The PDK used here is IHP SG13G2 with a modified .lib file: the timing, capacitance and power values were changed, while the .lef, .gds and wire RC files are unchanged. All results below are for the modified .lib, and differ from what the original PDK gives.

==> config.mk <==
export PLATFORM = ihp-sg13g2
export DESIGN_NAME = fetch_queue_flat
export DESIGN_NICKNAME = d
export VERILOG_FILES = /design/src/rtl/fetch_queue_if.sv /design/src/rtl/fetch_queue.sv /design/src/flat_wrapper.sv
export SDC_FILE = /design/constraint.sdc
export NUM_CORES = 1
export LEC_CHECK = 0
export ABC_CLOCK_PERIOD_IN_PS = 2000
export BUFFER_PORTS_ARGS = -buffer_cell sg13g2_buf_4
export CAP_MARGIN = 20
export CORE_ASPECT_RATIO = 1.5
export CORE_MARGIN = 22
export CORE_UTILIZATION = 35
export CTS_CLUSTER_DIAMETER = 80
export DETAILED_ROUTE_END_ITERATION = 16
export LIB_FILES = /design/modified/sg13g2_stdcell_typ_1p20V_25C.lib
export MAX_ROUTING_LAYER = Metal4
export SETUP_SLACK_MARGIN = 0.15
export SKIP_LAST_GASP = 1
export SLEW_MARGIN = 25
export SYNTH_ARGS = -nofsm -noshare
export SYNTH_HDL_FRONTEND = slang
export SYNTH_SLANG_ARGS = --single-unit
export TNS_END_PERCENT = 10
==> constraint.sdc <==
create_clock -name clock -period 2 [get_ports clock]
set_input_delay 0.6 -clock clock [delete_from_list [all_inputs] [get_ports clock]]
set_output_delay 0.6 -clock clock [all_outputs]
set_load 0.01 [all_outputs]
==> src/rtl/fetch_queue_if.sv <==
// rtl/fetch_queue_if.sv - fetch stage bus: imem request channel, redirect input and decode handshake
// master: fetch_queue side (drives imem_req/imem_addr and the decode head outputs)
// slave : environment side (memory, branch unit, decode)
interface fetch_queue_if #(
    parameter int ADDR_W  = 4,
    parameter int INSTR_W = 16
);
    logic               halt;
    logic               imem_req;
    logic [ADDR_W-1:0]  imem_addr;
    logic               imem_ack;
    logic [INSTR_W-1:0] imem_rdata;
    logic               redirect_valid;
    logic [ADDR_W-1:0]  redirect_pc;
    logic               instr_valid;
    logic [INSTR_W-1:0] instr;
    logic [ADDR_W-1:0]  instr_pc;
    logic               instr_ready;
    logic [3:0]         count;
    logic               full;

    modport master (
        input  halt, imem_ack, imem_rdata, redirect_valid, redirect_pc, instr_ready,
        output imem_req, imem_addr, instr_valid, instr, instr_pc, count, full
    );

    modport slave (
        output halt, imem_ack, imem_rdata, redirect_valid, redirect_pc, instr_ready,
        input  imem_req, imem_addr, instr_valid, instr, instr_pc, count, full
    );
endinterface

==> src/rtl/fetch_queue.sv <==
// rtl/fetch_queue.sv - instruction fetch/prefetch queue with redirect flush
// clock : rising-edge clock
// reset : asynchronous active-low reset
// bus   : fetch_queue_if.master
//         halt                          - blocks new requests, in-flight one completes
//         imem_req/imem_addr/imem_ack/imem_rdata - single-outstanding memory request
//         redirect_valid/redirect_pc    - taken jump/branch, flushes queue
//         instr_valid/instr/instr_pc/instr_ready - head entry handshake to decode
//         count/full                    - FIFO occupancy
module fetch_queue #(
    parameter int DEPTH   = 4,
    parameter int ADDR_W  = 4,
    parameter int INSTR_W = 16
) (
    input  logic          clock,
    input  logic          reset,
    fetch_queue_if.master bus
);
    localparam int PTR_W = (DEPTH > 1) ? $clog2(DEPTH) : 1;
    localparam int ENT_W = ADDR_W + INSTR_W;

    typedef enum logic [1:0] {
        IDLE = 2'd0,
        REQ  = 2'd1,
        DROP = 2'd2
    } state_e;

    state_e             state_q, state_d;
    logic [ADDR_W-1:0]  fetch_pc_q, fetch_pc_d;
    logic [ADDR_W-1:0]  req_addr_q, req_addr_d;
    logic [PTR_W-1:0]   wr_ptr_q, wr_ptr_d;
    logic [PTR_W-1:0]   rd_ptr_q, rd_ptr_d;
    logic [3:0]         count_q, count_d;
    logic [ENT_W-1:0]   mem_q [DEPTH];

    logic               push;
    logic               pop;
    logic [3:0]         count_after;

    // A redirect on the same edge cancels both the push and the pop.
    assign push        = (state_q == REQ) && bus.imem_ack && !bus.redirect_valid;
    assign pop         = (count_q != 4'd0) && bus.instr_ready && !bus.redirect_valid;
    assign count_after = count_q + 4'(push) - 4'(pop);

    // State register
    always_ff @(posedge clock or negedge reset) begin
        if (!reset) begin
            state_q    <= IDLE;
            fetch_pc_q <= '0;
            req_addr_q <= '0;
            wr_ptr_q   <= '0;
            rd_ptr_q   <= '0;
            count_q    <= '0;
        end else begin
            state_q    <= state_d;
            fetch_pc_q <= fetch_pc_d;
            req_addr_q <= req_addr_d;
            wr_ptr_q   <= wr_ptr_d;
            rd_ptr_q   <= rd_ptr_d;
            count_q    <= count_d;
        end
    end

    // Entry storage needs no reset: outputs are gated by count_q.
    always_ff @(posedge clock) begin
        if (push) begin
            mem_q[wr_ptr_q] <= {req_addr_q, bus.imem_rdata};
        end
    end

    // Next-state logic
    always_comb begin
        state_d    = state_q;
        fetch_pc_d = fetch_pc_q;
        req_addr_d = req_addr_q;
        wr_ptr_d   = wr_ptr_q + PTR_W'(push);
        rd_ptr_d   = rd_ptr_q + PTR_W'(pop);
        count_d    = count_after;

        if (bus.redirect_valid) begin
            fetch_pc_d = bus.redirect_pc;
            wr_ptr_d   = '0;
            rd_ptr_d   = '0;
            count_d    = '0;
        end

        case (state_q)
            IDLE: begin
                if (!bus.redirect_valid && !bus.halt && (count_q < 4'(DEPTH))) begin
                    state_d    = REQ;
                    req_addr_d = fetch_pc_q;
                end
            end
            REQ: begin
                if (bus.redirect_valid) begin
                    // Without an ack the memory still owes us a word; absorb it in DROP.
                    state_d = bus.imem_ack ? IDLE : DROP;
                end else if (bus.imem_ack) begin
                    fetch_pc_d = fetch_pc_q + 1'b1;
                    if (!bus.halt && (count_after < 4'(DEPTH))) begin
                        req_addr_d = fetch_pc_q + 1'b1;
                    end else begin
                        state_d = IDLE;
                    end
                end
            end
            DROP: begin
                // Request address stays on the old target until the stale ack arrives.
                if (bus.imem_ack) begin
                    state_d = IDLE;
                end
            end
            default: state_d = IDLE;
        endcase
    end

    // Output logic
    always_comb begin
        bus.imem_req    = (state_q != IDLE);
        bus.imem_addr   = req_addr_q;
        bus.instr_valid = (count_q != 4'd0);
        bus.count       = count_q;
        bus.full        = (count_q == 4'(DEPTH));
        if (count_q != 4'd0) begin
            {bus.instr_pc, bus.instr} = mem_q[rd_ptr_q];
        end else begin
            bus.instr_pc = '0;
            bus.instr    = '0;
        end
    end
endmodule
==> src/flat_wrapper.sv <==
// flat-port wrapper written by rule: the top's interface ports become plain ports
module fetch_queue_flat 
#(
    parameter int DEPTH   = 4,
    parameter int ADDR_W  = 4,
    parameter int INSTR_W = 16
)
  (clock, reset, bus_halt, bus_imem_ack, bus_imem_rdata, bus_redirect_valid, bus_redirect_pc, bus_instr_ready, bus_imem_req, bus_imem_addr, bus_instr_valid, bus_instr, bus_instr_pc, bus_count, bus_full);
  fetch_queue_if #(.ADDR_W(ADDR_W), .INSTR_W(INSTR_W)) bus_i ();
  input  logic clock;
  input  logic reset;
  input wire logic [$bits(bus_i.halt)-1:0] bus_halt;
  input wire logic [$bits(bus_i.imem_ack)-1:0] bus_imem_ack;
  input wire logic [$bits(bus_i.imem_rdata)-1:0] bus_imem_rdata;
  input wire logic [$bits(bus_i.redirect_valid)-1:0] bus_redirect_valid;
  input wire logic [$bits(bus_i.redirect_pc)-1:0] bus_redirect_pc;
  input wire logic [$bits(bus_i.instr_ready)-1:0] bus_instr_ready;
  output wire logic [$bits(bus_i.imem_req)-1:0] bus_imem_req;
  output wire logic [$bits(bus_i.imem_addr)-1:0] bus_imem_addr;
  output wire logic [$bits(bus_i.instr_valid)-1:0] bus_instr_valid;
  output wire logic [$bits(bus_i.instr)-1:0] bus_instr;
  output wire logic [$bits(bus_i.instr_pc)-1:0] bus_instr_pc;
  output wire logic [$bits(bus_i.count)-1:0] bus_count;
  output wire logic [$bits(bus_i.full)-1:0] bus_full;
  assign bus_i.halt = bus_halt;
  assign bus_i.imem_ack = bus_imem_ack;
  assign bus_i.imem_rdata = bus_imem_rdata;
  assign bus_i.redirect_valid = bus_redirect_valid;
  assign bus_i.redirect_pc = bus_redirect_pc;
  assign bus_i.instr_ready = bus_instr_ready;
  assign bus_imem_req = bus_i.imem_req;
  assign bus_imem_addr = bus_i.imem_addr;
  assign bus_instr_valid = bus_i.instr_valid;
  assign bus_instr = bus_i.instr;
  assign bus_instr_pc = bus_i.instr_pc;
  assign bus_count = bus_i.count;
  assign bus_full = bus_i.full;
  fetch_queue #(.DEPTH(DEPTH), .ADDR_W(ADDR_W), .INSTR_W(INSTR_W)) u_core (.clock(clock), .reset(reset), .bus(bus_i));
endmodule
==> ihp-sg13g2_excerpts/config.mk <==
# Some lines of ihp-sg13g2/config.mk
# A value set with ?= is a default, which the design's own settings replace.
export DONT_USE_CELLS += \
sg13g2_lgcp_1 \
sg13g2_sighold \
sg13g2_slgcp_1 \
sg13g2_dfrbp_2
export IO_PLACER_V ?= Metal2
export IO_PLACER_H ?= Metal3
export CORE_MARGIN ?= 17.5
export PLACE_DENSITY ?= 0.65
export MIN_ROUTING_LAYER    ?= Metal2
export MAX_ROUTING_LAYER    ?= Metal5
==> ihp-sg13g2_excerpts/tech.lef <==
# Some lines of ihp-sg13g2/lef/sg13g2_tech.lef
LAYER Metal1
  TYPE ROUTING ;
  DIRECTION HORIZONTAL ;
  PITCH 0.42 ;
  WIDTH 0.16 ;
END Metal1
LAYER Metal2
  TYPE ROUTING ;
  DIRECTION VERTICAL ;
  PITCH 0.48 ;
  WIDTH 0.20 ;
END Metal2
LAYER Metal3
  TYPE ROUTING ;
  DIRECTION HORIZONTAL ;
  PITCH 0.42 ;
  WIDTH 0.20 ;
END Metal3
LAYER Metal4
  TYPE ROUTING ;
  DIRECTION VERTICAL ;
  PITCH 0.48 ;
  WIDTH 0.20 ;
END Metal4
LAYER Metal5
  TYPE ROUTING ;
  DIRECTION HORIZONTAL ;
  PITCH 0.42 ;
  WIDTH 0.20 ;
END Metal5
# Some lines of ihp-sg13g2/lef/sg13g2_stdcell.lef
SITE CoreSite
  CLASS CORE ;
  SIZE 0.48 BY 3.78 ;
END CoreSite
==> ihp-sg13g2_excerpts/setRC.tcl <==
# Some lines of ihp-sg13g2/setRC.tcl
# Resistance in kohm and capacitance in pF, per um of wire. Final timing uses extracted values instead.
set_layer_rc -layer Metal2 -resistance 2.53519E-03 -capacitance 1.69121E-04
set_layer_rc -layer Metal3 -resistance 1.54329E-03 -capacitance 1.82832E-04
set_layer_rc -layer Metal4 -resistance 6.31424E-04 -capacitance 1.66454E-04
set_layer_rc -layer Metal5 -resistance 6.84051E-04 -capacitance 8.57431E-05
set_wire_rc -signal -resistance 2.07259E-03 -capacitance 1.73072E-04
set_wire_rc -clock -resistance 2.48603E-03 -capacitance 1.44812E-04
==> ihp-sg13g2_excerpts/modified/cells.lib <==
/* modified .lib: these are not the original PDK's values */
/* An excerpt, not the whole library; the values are the modified ones that the flow read. Cells:
   for some kinds of gate, the type with the most instances after synthesis of the first run. Some
   cells of the worst setup path after synthesis of the first run are included. Delay tables are
   given for some arcs of that path, cut to the rows and columns near its slews and loads. Where
   several tables fit an arc's edges, the slowest sets its delay; tables that set no delay on this
   path are left out. Further tables are examples, with their first few index points only. Other
   cells, attributes and tables are omitted. */
/* /design/modified/sg13g2_stdcell_typ_1p20V_25C.lib (modified) */
library (sg13g2_stdcell_typ_1p20V_25C) {
  delay_model : table_lookup;
  capacitive_load_unit (1,pf);
  leakage_power_unit : "1pW";
  time_unit : "1ns";
  voltage_unit : "1V";
  nom_voltage : 1.2;
  power_lut_template (POWER_7x7ds1) {
    variable_1 : input_transition_time;
    variable_2 : total_output_net_capacitance;
  }
  lu_table_template (TIMING_DELAY_7x7ds1) {
    variable_1 : input_net_transition;
    variable_2 : total_output_net_capacitance;
  }
  power_lut_template (passive_POWER_7x1ds1) {
    variable_1 : input_transition_time;
  }
  cell (sg13g2_a21o_1) {
    area : 12.7008;
    pin (X) {
      direction : "output";
      function : "((A1*A2)+B1)";
      timing () {
        related_pin : "A2";
        timing_sense : positive_unate;
        timing_type : combinational;
        when : "!B1";
        cell_rise (TIMING_DELAY_7x7ds1) {
          index_1 ("0.0186, 0.0966");
          index_2 ("0.001, 0.0234");
          values ( \
            "0.0728342, 0.133539", \
            "0.101403, 0.162473" \
          );
        }
      }
    }
    pin (A1) {
      direction : "input";
      capacitance : 0.00252735;
    }
    pin (A2) {
      direction : "input";
      capacitance : 0.00261083;
    }
    pin (B1) {
      direction : "input";
      capacitance : 0.00244742;
    }
  }
  cell (sg13g2_a21oi_1) {
    area : 9.072;
    cell_leakage_power : 135.083;
    pin (Y) {
      direction : "output";
      function : "!((A1*A2)+B1)";
    }
    pin (A1) {
      direction : "input";
      capacitance : 0.00280295;
    }
    pin (A2) {
      direction : "input";
      capacitance : 0.00283603;
    }
    pin (B1) {
      direction : "input";
      capacitance : 0.00267681;
    }
  }
  cell (sg13g2_and2_1) {
    area : 9.072;
    cell_leakage_power : 243.57;
    pin (X) {
      direction : "output";
      function : "(A*B)";
      timing () {
        related_pin : "A";
        timing_sense : positive_unate;
        timing_type : combinational;
        cell_rise (TIMING_DELAY_7x7ds1) {
          index_1 ("0.0186, 0.0966, 0.174");
          index_2 ("0.001, 0.0234, 0.039");
          values ( \
            "0.0643086, 0.13103, 0.173421", \
            "0.0955326, 0.163198, 0.205516", \
            "0.116023, 0.184489, 0.227027" \
          );
        }
      }
    }
    pin (A) {
      direction : "input";
      capacitance : 0.00325448;
    }
    pin (B) {
      direction : "input";
      capacitance : 0.00324623;
    }
  }
  cell (sg13g2_buf_2) {
    area : 9.072;
    cell_leakage_power : 186.991;
    pin (X) {
      direction : "output";
      function : "A";
    }
    pin (A) {
      direction : "input";
      capacitance : 0.00330027;
    }
  }
  cell (sg13g2_buf_4) {
    area : 14.5152;
    pin (X) {
      direction : "output";
      function : "A";
      timing () {
        related_pin : "A";
        timing_sense : positive_unate;
        timing_type : combinational;
        cell_rise (TIMING_DELAY_7x7ds1) {
          index_1 ("0.0966, 0.174, 0.3294");
          index_2 ("0.001, 0.0936, 0.156");
          values ( \
            "0.140703, 0.236693, 0.291434", \
            "0.177586, 0.276668, 0.331198", \
            "0.23252, 0.338309, 0.391459" \
          );
        }
      }
    }
    pin (A) {
      direction : "input";
      capacitance : 0.00466471;
    }
  }
  cell (sg13g2_dfrbpq_1) {
    area : 48.9888;
    cell_leakage_power : 934.244;
    pin (Q) {
      direction : "output";
      function : "IQ";
      timing () {
        related_pin : "CLK";
        timing_sense : non_unate;
        timing_type : rising_edge;
        cell_rise (TIMING_DELAY_7x7ds1) {
          index_1 ("0.0186, 0.0966, 0.174");
          index_2 ("0.001, 0.0234");
          values ( \
            "0.118797, 0.168383", \
            "0.147351, 0.197374", \
            "0.16686, 0.21679" \
          );
        }
      }
    }
    pin (CLK) {
      direction : "input";
      capacitance : 0.00299125;
      internal_power () {
        rise_power (passive_POWER_7x1ds1) {
          index_1 ("0.0186, 0.0966");
          values ( \
            "0.0111573, 0.0107671" \
          );
        }
      }
    }
    pin (D) {
      direction : "input";
      capacitance : 0.00153319;
    }
    pin (RESET_B) {
      direction : "input";
      capacitance : 0.00549359;
    }
    ff (IQ,IQN) {
      clear : "RESET_B'";
      clocked_on : "CLK";
      next_state : "D";
    }
  }
  cell (sg13g2_inv_1) {
    area : 5.4432;
    cell_leakage_power : 90.7246;
    pin (Y) {
      direction : "output";
      function : "!(A)";
      timing () {
        related_pin : "A";
        timing_sense : negative_unate;
        timing_type : combinational;
        cell_rise (TIMING_DELAY_7x7ds1) {
          index_1 ("0.0186, 0.0966");
          index_2 ("0.001, 0.0234");
          values ( \
            "0.0252946, 0.104423", \
            "0.0489951, 0.156676" \
          );
        }
      }
    }
    pin (A) {
      direction : "input";
      capacitance : 0.0040431;
    }
  }
  cell (sg13g2_mux2_1) {
    area : 18.144;
    cell_leakage_power : 236.485;
    pin (X) {
      direction : "output";
      function : "(!S*A0)+(S*A1)";
      timing () {
        related_pin : "A0";
        timing_sense : positive_unate;
        timing_type : combinational;
        cell_rise (TIMING_DELAY_7x7ds1) {
          index_1 ("0.0186, 0.0966");
          index_2 ("0.001, 0.0234");
          values ( \
            "0.0598771, 0.1134", \
            "0.0867929, 0.140568" \
          );
        }
      }
      internal_power () {
        related_pin : "S";
        rise_power (POWER_7x7ds1) {
          index_1 ("0.0186, 0.0966");
          index_2 ("0.001, 0.0234");
          values ( \
            "0.00707988, 0.00737675", \
            "0.00700864, 0.00729045" \
          );
        }
      }
    }
    pin (A0) {
      direction : "input";
      capacitance : 0.00280836;
    }
    pin (A1) {
      direction : "input";
      capacitance : 0.00291346;
    }
    pin (S) {
      direction : "input";
      capacitance : 0.00510081;
    }
  }
  cell (sg13g2_nand2_1) {
    area : 7.2576;
    cell_leakage_power : 123.493;
    pin (Y) {
      direction : "output";
      function : "!(A*B)";
    }
    pin (A) {
      direction : "input";
      capacitance : 0.00317452;
    }
    pin (B) {
      direction : "input";
      capacitance : 0.00327593;
    }
  }
  cell (sg13g2_nand3_1) {
    area : 9.072;
    pin (Y) {
      direction : "output";
      function : "!(A*B*C)";
      timing () {
        related_pin : "C";
        timing_sense : negative_unate;
        timing_type : combinational;
        cell_fall (TIMING_DELAY_7x7ds1) {
          index_1 ("0.0186, 0.0966");
          index_2 ("0.001, 0.0234, 0.039");
          values ( \
            "0.0491499, 0.165561, 0.245481", \
            "0.0712879, 0.192436, 0.272784" \
          );
        }
      }
    }
    pin (A) {
      direction : "input";
      capacitance : 0.00316775;
    }
    pin (B) {
      direction : "input";
      capacitance : 0.00331044;
    }
    pin (C) {
      direction : "input";
      capacitance : 0.00327709;
    }
  }
  cell (sg13g2_nor2b_1) {
    area : 9.072;
    cell_leakage_power : 139.376;
    pin (Y) {
      direction : "output";
      function : "!(A+!B_N)";
      internal_power () {
        related_pin : "B_N";
        rise_power (POWER_7x7ds1) {
          index_1 ("0.0186, 0.0966");
          index_2 ("0.001, 0.0234");
          values ( \
            "0.00515169, 0.00534918", \
            "0.00503406, 0.00528684" \
          );
        }
      }
    }
    pin (A) {
      direction : "input";
      capacitance : 0.00391746;
    }
    pin (B_N) {
      direction : "input";
      capacitance : 0.00303635;
    }
  }
  cell (sg13g2_nor4_1) {
    area : 10.8864;
    pin (Y) {
      direction : "output";
      function : "!(A+B+C+D)";
      timing () {
        related_pin : "C";
        timing_sense : negative_unate;
        timing_type : combinational;
        cell_rise (TIMING_DELAY_7x7ds1) {
          index_1 ("0.0186, 0.0966");
          index_2 ("0.001, 0.0234, 0.039");
          values ( \
            "0.0790814, 0.295284, 0.443767", \
            "0.0984685, 0.316213, 0.465211" \
          );
        }
      }
    }
    pin (A) {
      direction : "input";
      capacitance : 0.00400224;
    }
    pin (B) {
      direction : "input";
      capacitance : 0.00402402;
    }
    pin (C) {
      direction : "input";
      capacitance : 0.00398292;
    }
    pin (D) {
      direction : "input";
      capacitance : 0.00379567;
    }
  }
  cell (sg13g2_o21ai_1) {
    area : 9.072;
    cell_leakage_power : 126.64;
    pin (Y) {
      direction : "output";
      function : "!((A1+A2)*B1)";
      timing () {
        related_pin : "A1";
        timing_sense : negative_unate;
        timing_type : combinational;
        cell_rise (TIMING_DELAY_7x7ds1) {
          index_1 ("0.0186, 0.0966");
          index_2 ("0.001, 0.0234");
          values ( \
            "0.0441154, 0.147594", \
            "0.0629299, 0.168981" \
          );
        }
      }
    }
    pin (A1) {
      direction : "input";
      capacitance : 0.00337155;
    }
    pin (A2) {
      direction : "input";
      capacitance : 0.0033406;
    }
    pin (B1) {
      direction : "input";
      capacitance : 0.00320963;
    }
  }
  cell (sg13g2_or2_1) {
    area : 9.072;
    cell_leakage_power : 221.747;
    pin (X) {
      direction : "output";
      function : "(A+B)";
      timing () {
        related_pin : "A";
        timing_sense : positive_unate;
        timing_type : combinational;
        cell_fall (TIMING_DELAY_7x7ds1) {
          index_1 ("0.0186, 0.0966");
          index_2 ("0.001, 0.0234");
          values ( \
            "0.0704735, 0.119606", \
            "0.0927869, 0.142544" \
          );
        }
      }
    }
    pin (A) {
      direction : "input";
      capacitance : 0.00286375;
    }
    pin (B) {
      direction : "input";
      capacitance : 0.00266466;
    }
  }
  cell (sg13g2_tiehi) {
    area : 7.2576;
    cell_leakage_power : 99.293;
    pin (L_HI) {
      direction : "output";
      function : "1";
    }
  }
  cell (sg13g2_xnor2_1) {
    area : 14.5152;
    cell_leakage_power : 266.831;
    pin (Y) {
      direction : "output";
      function : "!(A^B)";
    }
    pin (A) {
      direction : "input";
      capacitance : 0.00730833;
    }
    pin (B) {
      direction : "input";
      capacitance : 0.0066148;
    }
  }
  cell (sg13g2_xor2_1) {
    area : 14.5152;
    pin (X) {
      direction : "output";
      function : "(A^B)";
      timing () {
        related_pin : "B";
        timing_sense : non_unate;
        timing_type : combinational;
        cell_fall (TIMING_DELAY_7x7ds1) {
          index_1 ("0.0966, 0.174, 0.3294");
          index_2 ("0.001, 0.0234, 0.039");
          values ( \
            "0.0848316, 0.218401, 0.298596", \
            "0.107561, 0.264385, 0.348994", \
            "0.138957, 0.336937, 0.435487" \
          );
        }
      }
    }
    pin (A) {
      direction : "input";
      capacitance : 0.00746885;
    }
    pin (B) {
      direction : "input";
      capacitance : 0.00667629;
    }
  }
}
Results with the modified .lib:
==> Word level (Yosys, flattened, before mapping) <==
Memory sizes are Yosys's and may differ from the RTL's.
Cells that the tools add are included.
{ "totals": {"ff_bits": 18, "output_inout_bits": 31, "n_memories": 1, "ram_bits": 80, "elab_cells": 62, "inputBits": 26} }
{ "memory_table": {"columns": ["name", "words", "word_bits", "rd", "rd_ports_with_merged_regs", "wr", "line", "source"], "rows": [
  ["u_core.mem_q", 4, 20, 1, 0, 1, "fetch_queue.sv:34", "logic [ENT_W-1:0] mem_q [DEPTH];"]
]} }
{ "op_classes": {"n_addsub": 5, "muxes": 23, "n_reduce_logical": 15, "order_cmp": 2, "n_eq_ne": 10} }
{ "ops": {"columns": ["op", "count"], "rows": [
  ["$mux W4", 10],
  ["$mux W16", 1],
  ["$mux W2", 8],
  ["$lt A4 B3 Y1 const B", 2],
  ["$ne A2 B2 Y1 const B", 4],
  ["$pmux W4 S2", 1],
  ["$logic_and A1 B1 Y1", 7],
  ["$ne A3 B3 Y1 const B", 2],
  ["$pmux W2 S3", 1],
  ["$reduce_and A5 Y1", 1],
  ["$add A2 B1 Y2", 2],
  ["$add A4 B1 Y4", 1],
  ["$add A4 B1 Y4 const B", 1],
  ["$eq A4 B3 Y1 const B", 1],
  ["$reduce_and A4 Y1", 1],
  ["$reduce_bool A2 Y1", 2],
  ["$reduce_bool A4 Y1", 1],
  ["$sub A4 B1 Y4", 1],
  ["$eq A2 B1 Y1 const B", 1],
  ["$eq A2 B2 Y1 const B", 1],
  ["$logic_not A1 Y1", 2],
  ["$logic_not A2 Y1", 1],
  ["$mux W1", 2],
  ["$ne A2 B1 Y1 const B", 1]
]} }

==> Depth between registers and ports, before layout <==
Gate-level depths: netlist of the first run.
{ "logic_depth": {"depth_word": 11, "depth_mapped": 9, "mapped_depth_nobuf": 6} }

==> Worst setup path after synthesis of the first run <==
No wires, ideal clock.
{ "synth_path": {"kind": "input port to flip-flop", "startpoint": "input bus_redirect_valid", "endpoint": "register u_core.req_addr_q[1] (netlist: u_core.bus.imem_addr[1])", "setup_ps": 93, "t_arrival_ps": 1552, "path_slack_ps": 354, "n_path_buf": 2, "required_time_ps": 1907, "stages": 8, "path_cell_list": "or2_1 > buf_2 > nor4_1 > xor2_1 > a221oi_1 > buf_4 > a21o_1 > nand3_1"} }
{ "synth_between": {"elab_chain_cells": 8, "elab_cells_between_ends": 13, "cone_classes": "add/sub: 2; order compare: 1; eq/ne: 3; reduce/logical: 7"} }
{ "synth_rtl": {"columns": ["element", "line", "source"], "rows": [
  ["from (decl)", "flat_wrapper.sv:15", "input wire logic [$bits(bus_i.redirect_valid)-1:0] bus_redirect_valid;"],
  ["$logic_not A1 Y1", "fetch_queue.sv:41, fetch_queue.sv:42, fetch_queue.sv:89", null],
  ["$logic_and A1 B1 Y1", "fetch_queue.sv:41", "assign push = (state_q == REQ) && bus.imem_ack && !bus.redirect_valid;"],
  ["$add A4 B1 Y4", "fetch_queue.sv:43", "assign count_after = count_q + 4'(push) - 4'(pop);"],
  ["$sub A4 B1 Y4", "fetch_queue.sv:43", null],
  ["$lt A4 B3 Y1", "fetch_queue.sv:100", "if (!bus.halt && (count_after < 4'(DEPTH))) begin"],
  ["$logic_and A1 B1 Y1", "fetch_queue.sv:100", null],
  ["$ne A2 B2 Y1 (no line)", null, null],
  ["$reduce_and A5 Y1 (no line) *", null, null],
  ["to (signal assigned)", "fetch_queue.sv:57", "req_addr_q <= req_addr_d;"],
  ["to (decl)", "fetch_queue.sv:30", "logic [ADDR_W-1:0] req_addr_q, req_addr_d;"]
]} }
Every way passes the cells marked *; elsewhere a longest branch is shown, timed or not.
A chain may end at the register's enable or synchronous reset.

==> Worst setup path in the final report of the first run <==
{ "layout_path": {"startpoint": "register u_core.rd_ptr_q[0]", "endpoint": "output bus_instr[13]"} }
{ "layout_between": {"elab_chain_cells": 2} }
{ "layout_rtl": {"columns": ["element", "line", "source"], "rows": [
  ["from (decl)", "fetch_queue.sv:32", "logic [PTR_W-1:0] rd_ptr_q, rd_ptr_d;"],
  ["from (signal assigned)", "fetch_queue.sv:59", "rd_ptr_q <= rd_ptr_d;"],
  ["$mem_v2 Z4 W20", null, null],
  ["$mux W16", "fetch_queue.sv:124", "if (count_q != 4'd0) begin"],
  ["to (decl)", "flat_wrapper.sv:21", "output wire logic [$bits(bus_i.instr)-1:0] bus_instr;"]
]} }
No other way between the ends.

==> Use of the excerpt's cells after synthesis of the first run <==
{ "synth_cell_usage": {"columns": ["lib_cell", "count", "area_um2"], "rows": [
  ["dfrbpq_1", 98, 4800.9],
  ["mux2_1", 78, 1415.2],
  ["nor2b_1", 28, 254.0],
  ["nand2_1", 19, 137.9],
  ["buf_2", 15, 136.1],
  ["o21ai_1", 13, 117.9],
  ["nand3_1", 10, 90.7],
  ["inv_1", 10, 54.4],
  ["a21oi_1", 9, 81.6],
  ["xnor2_1", 7, 101.6],
  ["nor4_1", 6, 65.3],
  ["xor2_1", 5, 72.6],
  ["a21o_1", 5, 63.5],
  ["or2_1", 4, 36.3],
  ["buf_4", 2, 29.0],
  ["and2_1", 2, 18.1],
  ["tiehi", 1, 7.3],
  ["other types (13)", 65, 1224.7],
  ["total", 377, 8707.3]
]} }

==> Slew, load and delay along the worst setup path after synthesis of the first run <==
No wires, ideal clock.
{ "synth_launch": {"kind": "input port to flip-flop", "port_arrival_ns": 0.6000} }
{ "synth_arcs": {"columns": ["lib_cell", "arc", "edge_in_out", "input_transition_ns", "fanout", "load_cap_pF", "cell_delay_ns"], "rows": [
  ["or2_1", "A -> X", "fall -> fall", 0.0000, 1, 0.0032, 0.0701],
  ["buf_2", "A -> X", "fall -> fall", 0.0223, 4, 0.0188, 0.1084],
  ["nor4_1", "C -> Y", "fall -> rise", 0.0520, 2, 0.0119, 0.1932],
  ["xor2_1", "B -> X", "rise -> fall", 0.2100, 1, 0.0027, 0.1277],
  ["a221oi_1", "B1 -> Y", "fall -> rise", 0.0867, 1, 0.0049, 0.1323],
  ["buf_4", "A -> X", "rise -> rise", 0.1124, 8, 0.0248, 0.1731],
  ["a21o_1", "A2 -> X", "rise -> rise", 0.0566, 1, 0.0034, 0.0933],
  ["nand3_1", "C -> Y", "rise -> fall", 0.0275, 1, 0.0015, 0.0545]
]} }
{ "synth_path_end": {"t_arrival_ns": 1.5524, "required_time_ns": 1.9066, "path_slack_ns": 0.3542} }

Results with the modified .lib:
==> flow_summary.yaml, run 1 <==
status:
  status: "finished, violations left"
  violations: "fanout limit"
route:
  vias: 3159
  postRouteAntennaNets: 0
  drtIter0Drc: 166
  viasPerCell: 5.70
  drc: 0
  routedWlPerCell_um: 28.1
  totalWireLength_um: 15600
  drtPass1Iterations: 4
global_route:
  metal4_usage_pct: 0
  grt_overflow_total: 0
  antenna_found_initial: 0
  grt_pass1_wl_um: 24100
  grt.busiest_layer: "Metal2"
  grt_usage_pct: 7.42
  grt_use_metal3_pct: 8.24
  grt_max_degree: 17
  grt_pass1_vias: 3489
  globalRoutemetal2Util_pct: 13.8
die:
  num_io_pins: 57
  die_area_sq_um: 41000
  core_sq_um: 24300
  die_h_um: 237
  die_w_um: 173
  tap_cells: 0
  start_util_pct: 35.8
  rows: 50
synth:
  yosys-top-cells-area: "dfrbpq_1 55%, mux2_1 16%, mux4_1 8.8%"
  ys_types: 30
  synth_top_cell_by_area: "dfrbpq_1"
  ys_warn_count: 1
  synth_seq_cells: 98
  yosysTopAreaCellShare_pct: 55.1
  netlist_area_sq_um: 8710
  syn_inst: 377
  ys_seq_area_share_pct: 55.1
  synth_area_per_cell_sq_um: 23.1
timing:
  drv_fanout: 1
  max_freq_ghz: 0.553
  period_share_pct: 90.4
  setup_viol: 0
  drv_slew: 0
  layout_min_cycle_time_ps: 1810
  hold_viol_final: 0
  skew_ps: 8.23
  fin_tns_setup_ps: 0
  worst_slew_pin_slew_ps: 453
  slew-limit-headroom_pct: 81.9
  rsz0062_at_grt: "true"
job:
  cap_violations: 0
cts:
  clk_latency_ps: 430
  ctsLongestPathBuffers: 2
  holdBufCountCts: 0
  clock-sinks: 98
  clk_pin_slew_worst_paths_ps: 40
  clockRootBuffer: "buf_8"
  cts_buffers: 17
  cts_tree: "built"
  h-tree-depth: 4
worst_setup_path:
  critical_path.max_fanout: 7
  cp-start-kind: "flop"
  critPathKind: "reg -> out"
  r2r_setup_slack_ps: 310
  arrival_ps: 1210
  setup.worst_path.end_class: "output port"
  cp.required_ps: 1400
finish:
  multiInputGateArea_sq_um: 3560
  register_area_sq_um: 4810
  utilization_pct: 46.3
  fillers: 1369
  layout_commonest_cell: "dfrbpq_1"
  syn_to_final_growth_pct: 29.2
  antenna_cells: 0
  layout_common_cells: "94 x dfrbpq_1, 80 x tiehi, 78 x mux2_1"
  finalNetCount: 568
  drive_gt1_share_pct: 20.4
placement:
  dp_hpwl_um: 11700
  numPortBuffers: 56
  place.gp.congestion: 0.627
power_and_ir_drop:
  ir_drop_v: 0.00344
  p_per_area_nw_per_um2: 528
  p_leak_nw: 1480
hold_path:
  hp-class: "reg -> reg"
[cell type report]
class	count	area share, %
Tie cell	80	5.16
Sequential cell	98	42.8
Multi-Input combinational cell	241	31.7
Inverter	10	0.484
Clock buffer	31	7.79
Timing Repair Buffer	94	12.1
[worst paths after layout]
kind                       depth (start not counted)                 endpoint                 from
max in group asynchronous                          2       u_core.wr_ptr_q[0]                reset
setup reg to reg                                   7  u_core.bus.imem_addr[1]  u_core.bus.count[1]
hold reg to reg                                    2      u_core.mem_q[3][17]  u_core.mem_q[3][17]
setup / recovery                                   4            bus_instr[13]   u_core.rd_ptr_q[0]
min in group asynchronous                          1      u_core.bus.count[1]                reset
hold / removal                                     2      u_core.mem_q[3][17]  u_core.mem_q[3][17]
[per-stage QoR]
step	hold WS, ps	power, W	instances	area [sq um]	setup slack (ps)
finish	215	0.00594	554	11200	191
global route	238	0.00613	554	11200	108
CTS	217	0.00597	551	11100	102
detailed placement	209	0.00373	518	10100	106
global placement	205	0.00372	518	10100	124
floorplan	196	0.00353	456	9280	354
[report_power, final]
group          switching [W]  internal (W)
Sequential          0.000118       0.00302
Combinational       0.000195      0.000391
Clock               0.000670       0.00154
Total               0.000983       0.00495
[sequential cells by signal, indices dropped and copies added (netlist names)]
signal                cells
u_core.fetch_pc_q         4
u_core.bus.imem_addr      4
u_core.mem_q             80
u_core.bus.count          4
u_core.rd_ptr_q           2
u_core.state_q            2
u_core.wr_ptr_q           2
[synth_stat cells]
library cell and instances:
dfrbpq_1 98, mux2_1 78, nor2b_1 28, mux4_1 20, nand2_1 19, buf_2 15
nor2_1 14, o21ai_1 13, inv_1 10, nand3_1 10, a21oi_1 9, xnor2_1 7
buf_1 6, nor3_1 6, nor4_1 6, a21o_1 5, nand2b_1 5, xor2_1 5
buf_8 4, or2_1 4, nand4_1 3, and2_1 2, buf_4 2, nand3b_1 2
a221oi_1 1, a22oi_1 1, and3_1 1, nor2_2 1, nor3_2 1, tiehi 1
[cells by family (layout without fill, tap and decap cells)]
family	count (synthesis)	count (layout)	synth area share (%)
mux	98	98	25.0
flops	98	98	55.1
simple gates	102	102	10.4
other cells	1	80	0.0834
xor+xnor	12	12	2.00
buf+inv	37	135	4.11
compound gates	29	29	3.31
[worst max-delay path, stage by stage, from the launching register on]
cell      delay (ps)
dfrbpq_2         230
buf_8            170
mux4_1           120
nor2b_1          110
buf_4            150
[per-layer routing]
layer   vias to the layer above  routed length, um
Metal5                        -                  0
Metal4                        0                177
Metal3                       43               6610
Metal2                     1421               8770
Metal1                     1695                  -
[timing repair]
item                                    CTS  global route
resized for setup                        13            17
gates cloned                              0             0
setup buffers                             2             3
endpoints found under the setup margin   20            23
pin swaps                                 1             1
No activity file was read; power rests on OpenSTA's default activity.
==> run 2, diff against run 1 <==
--- a/config.mk
+++ b/config.mk
@@ -5,7 +5,7 @@
 export SDC_FILE = /design/constraint.sdc
 export NUM_CORES = 1
 export LEC_CHECK = 0
-export ABC_CLOCK_PERIOD_IN_PS = 2000
+export ABC_CLOCK_PERIOD_IN_PS = 2200
 export BUFFER_PORTS_ARGS = -buffer_cell sg13g2_buf_4
 export CAP_MARGIN = 20
 export CORE_ASPECT_RATIO = 1.5
==> constraint.sdc (replaced) <==
create_clock -name clock -period 2.2 [get_ports clock]
set_input_delay 0.66 -clock clock [delete_from_list [all_inputs] [get_ports clock]]
set_output_delay 0.66 -clock clock [all_outputs]
set_load 0.01 [all_outputs]
Results with the modified .lib:
==> run 2 against run 1 <==
Against the previous run: the run still ends with fanout limit unresolved; power shrank 9.4%; combinational power fell by 11%; first-iteration DRC count decreased by 31%; setup slack improved by 63 ps; die area unchanged; register-to-register slack better by 170 ps; count of clock-buffer cells in the layout stayed put; via count down 0.41%; routed wire length down 0.62%; cell area down 1.7%; critical path type unchanged; largest cell class unchanged.
==> flow_summary.yaml, run 2 (synthesized netlist as in run 1, its figures left out) <==
global_route:
  grt_pass1_wl_um: 24100
  grt_max_degree: 17
  grt_usage_pct: 7.45
  antenna_found_initial: 0
  grt_pass1_vias: 3477
  grt_overflow_total: 0
placement:
  pre_cts_ws_ps: 243
  place.gp.congestion: 0.624
  numPortBuffers: 56
  dp_hpwl_um: 11800
die:
  num_io_pins: 57
  die_area_sq_um: 41000
  die_w_um: 173
  start_util_pct: 35.8
  tap_cells: 0
  core_sq_um: 24300
  rows: 50
  die_h_um: 237
finish:
  antenna_cells: 0
  largest_reg_flops: 80
  largest_register: "u_core.mem_q"
  layout_common_cells: "97 x dfrbpq_1, 80 x tiehi, 78 x mux2_1"
  utilization_pct: 45.5
  layout_commonest_cell: "dfrbpq_1"
  finalNetCount: 566
  syn_to_final_growth_pct: 27.0
  drive_gt1_share_pct: 18.8
  fillers: 1400
cts:
  cts_buffers: 17
  clock-sinks: 98
  clk_latency_ps: 420
  h-tree-depth: 4
  clockRootBuffer: "buf_8"
  ctsLongestPathBuffers: 2
  clk_pin_slew_worst_paths_ps: 40
  holdBufCountCts: 0
  cts_tree: "built"
timing:
  slew-limit-headroom_pct: 81.5
  drv_fanout: 1
  skew_ps: 2.83
  whs_ps: 215
  worst_slew_pin_slew_ps: 465
  hold_viol_final: 0
  drv_slew: 0
  max_freq_ghz: 0.514
  layout_setup_ws_ps: 255
  rsz0062_at_grt: "true"
  setup_viol: 0
  fin_tns_setup_ps: 0
  period_share_pct: 88.4
  layout_min_cycle_time_ps: 1950
hold_path:
  hp-class: "reg -> reg"
  min_path_cells: 2
route:
  vias: 3146
  totalWireLength_um: 15500
  viasPerCell: 5.70
  drtIter0Drc: 115
  postRouteAntennaNets: 0
  drc: 0
  drtPass1Iterations: 6
  routedWlPerCell_um: 28.0
worst_setup_path:
  critical_path.max_fanout: 7
  setup.worst_path.end_class: "output port"
  cp-start-kind: "flop"
  arrival_ps: 1290
  worstRegToRegCells: 7
  critPathKind: "reg -> out"
  cp.required_ps: 1540
job:
  cap_violations: 0
power_and_ir_drop:
  p_per_area_nw_per_um2: 487
  ir_drop_v: 0.00566
  p_leak_nw: 1490
status:
  status: "finished, violations left"
  violations: "fanout limit"
-- run 2: layout make-up --
cell class	instances	area [sq um]	share of cell area, %
Sequential cell	98	4800	43.4
Multi-Input combinational cell	241	3550	32.1
Timing Repair Buffer	92	1190	10.8
Clock buffer	31	876	7.93
Tie cell	80	581	5.25
Inverter	10	54.4	0.492
-- run 2: metrics by stage --
stage          cells  total power [W]  instance area, sq um
2_1_floorplan    456          0.00321                  9280
3_3_place_gp     519          0.00338                 10100
3_5_place_dp     519          0.00340                 10100
4_1_cts          552          0.00542                 11000
5_1_grt          552          0.00556                 11100
6_report         552          0.00538                 11100
-- run 2: repair_timing --
item | 4_1_cts | 5_1_grt
setup endpoints to repair | 21 | 6
hold endpoints to repair | 0 | 0
pin swaps | 1 | 0
resized for setup | 11 | 2
setup buffers | 2 | 0
-- run 2: final timing paths --
kind	from	endpoint	slack, ps
setup / recovery	u_core.bus.count[0]	bus_instr_pc[3]	250
hold / removal	u_core.mem_q[3][19]	u_core.mem_q[3][19]	210
setup reg to reg	u_core.bus.count[1]	u_core.bus.imem_addr[1]	480
hold reg to reg	u_core.mem_q[3][19]	u_core.mem_q[3][19]	210
max in group asynchronous	reset	u_core.bus.imem_addr[2]	1430
min in group asynchronous	reset	u_core.bus.count[0]	460
-- run 2: metal layers --
layer,part of all wire [%],GRT usage (%),vias to the layer above,wire [um]
Metal2,57,14.4,1419,8820
Metal5,0,-,-,0
Metal4,1.7,0.0670,0,262
Metal3,41,7.79,38,6380
Metal1,-,-,1689,-
-- run 2: report_power, final --
part	total [W]	internal, W	switching [W]
Sequential	0.00285	0.00274	0.000104
Clock	0.00201	0.00140	0.000610
Combinational	0.000520	0.000340	0.000180
Total	0.00538	0.00449	0.000893
-- run 2: critical path, cell delays in order (launching register included) --
cell	delay, ps
dfrbpq_1	190
nor4_2	160
buf_8	150
buf_2	180
nor2b_1	70
buf_4	110
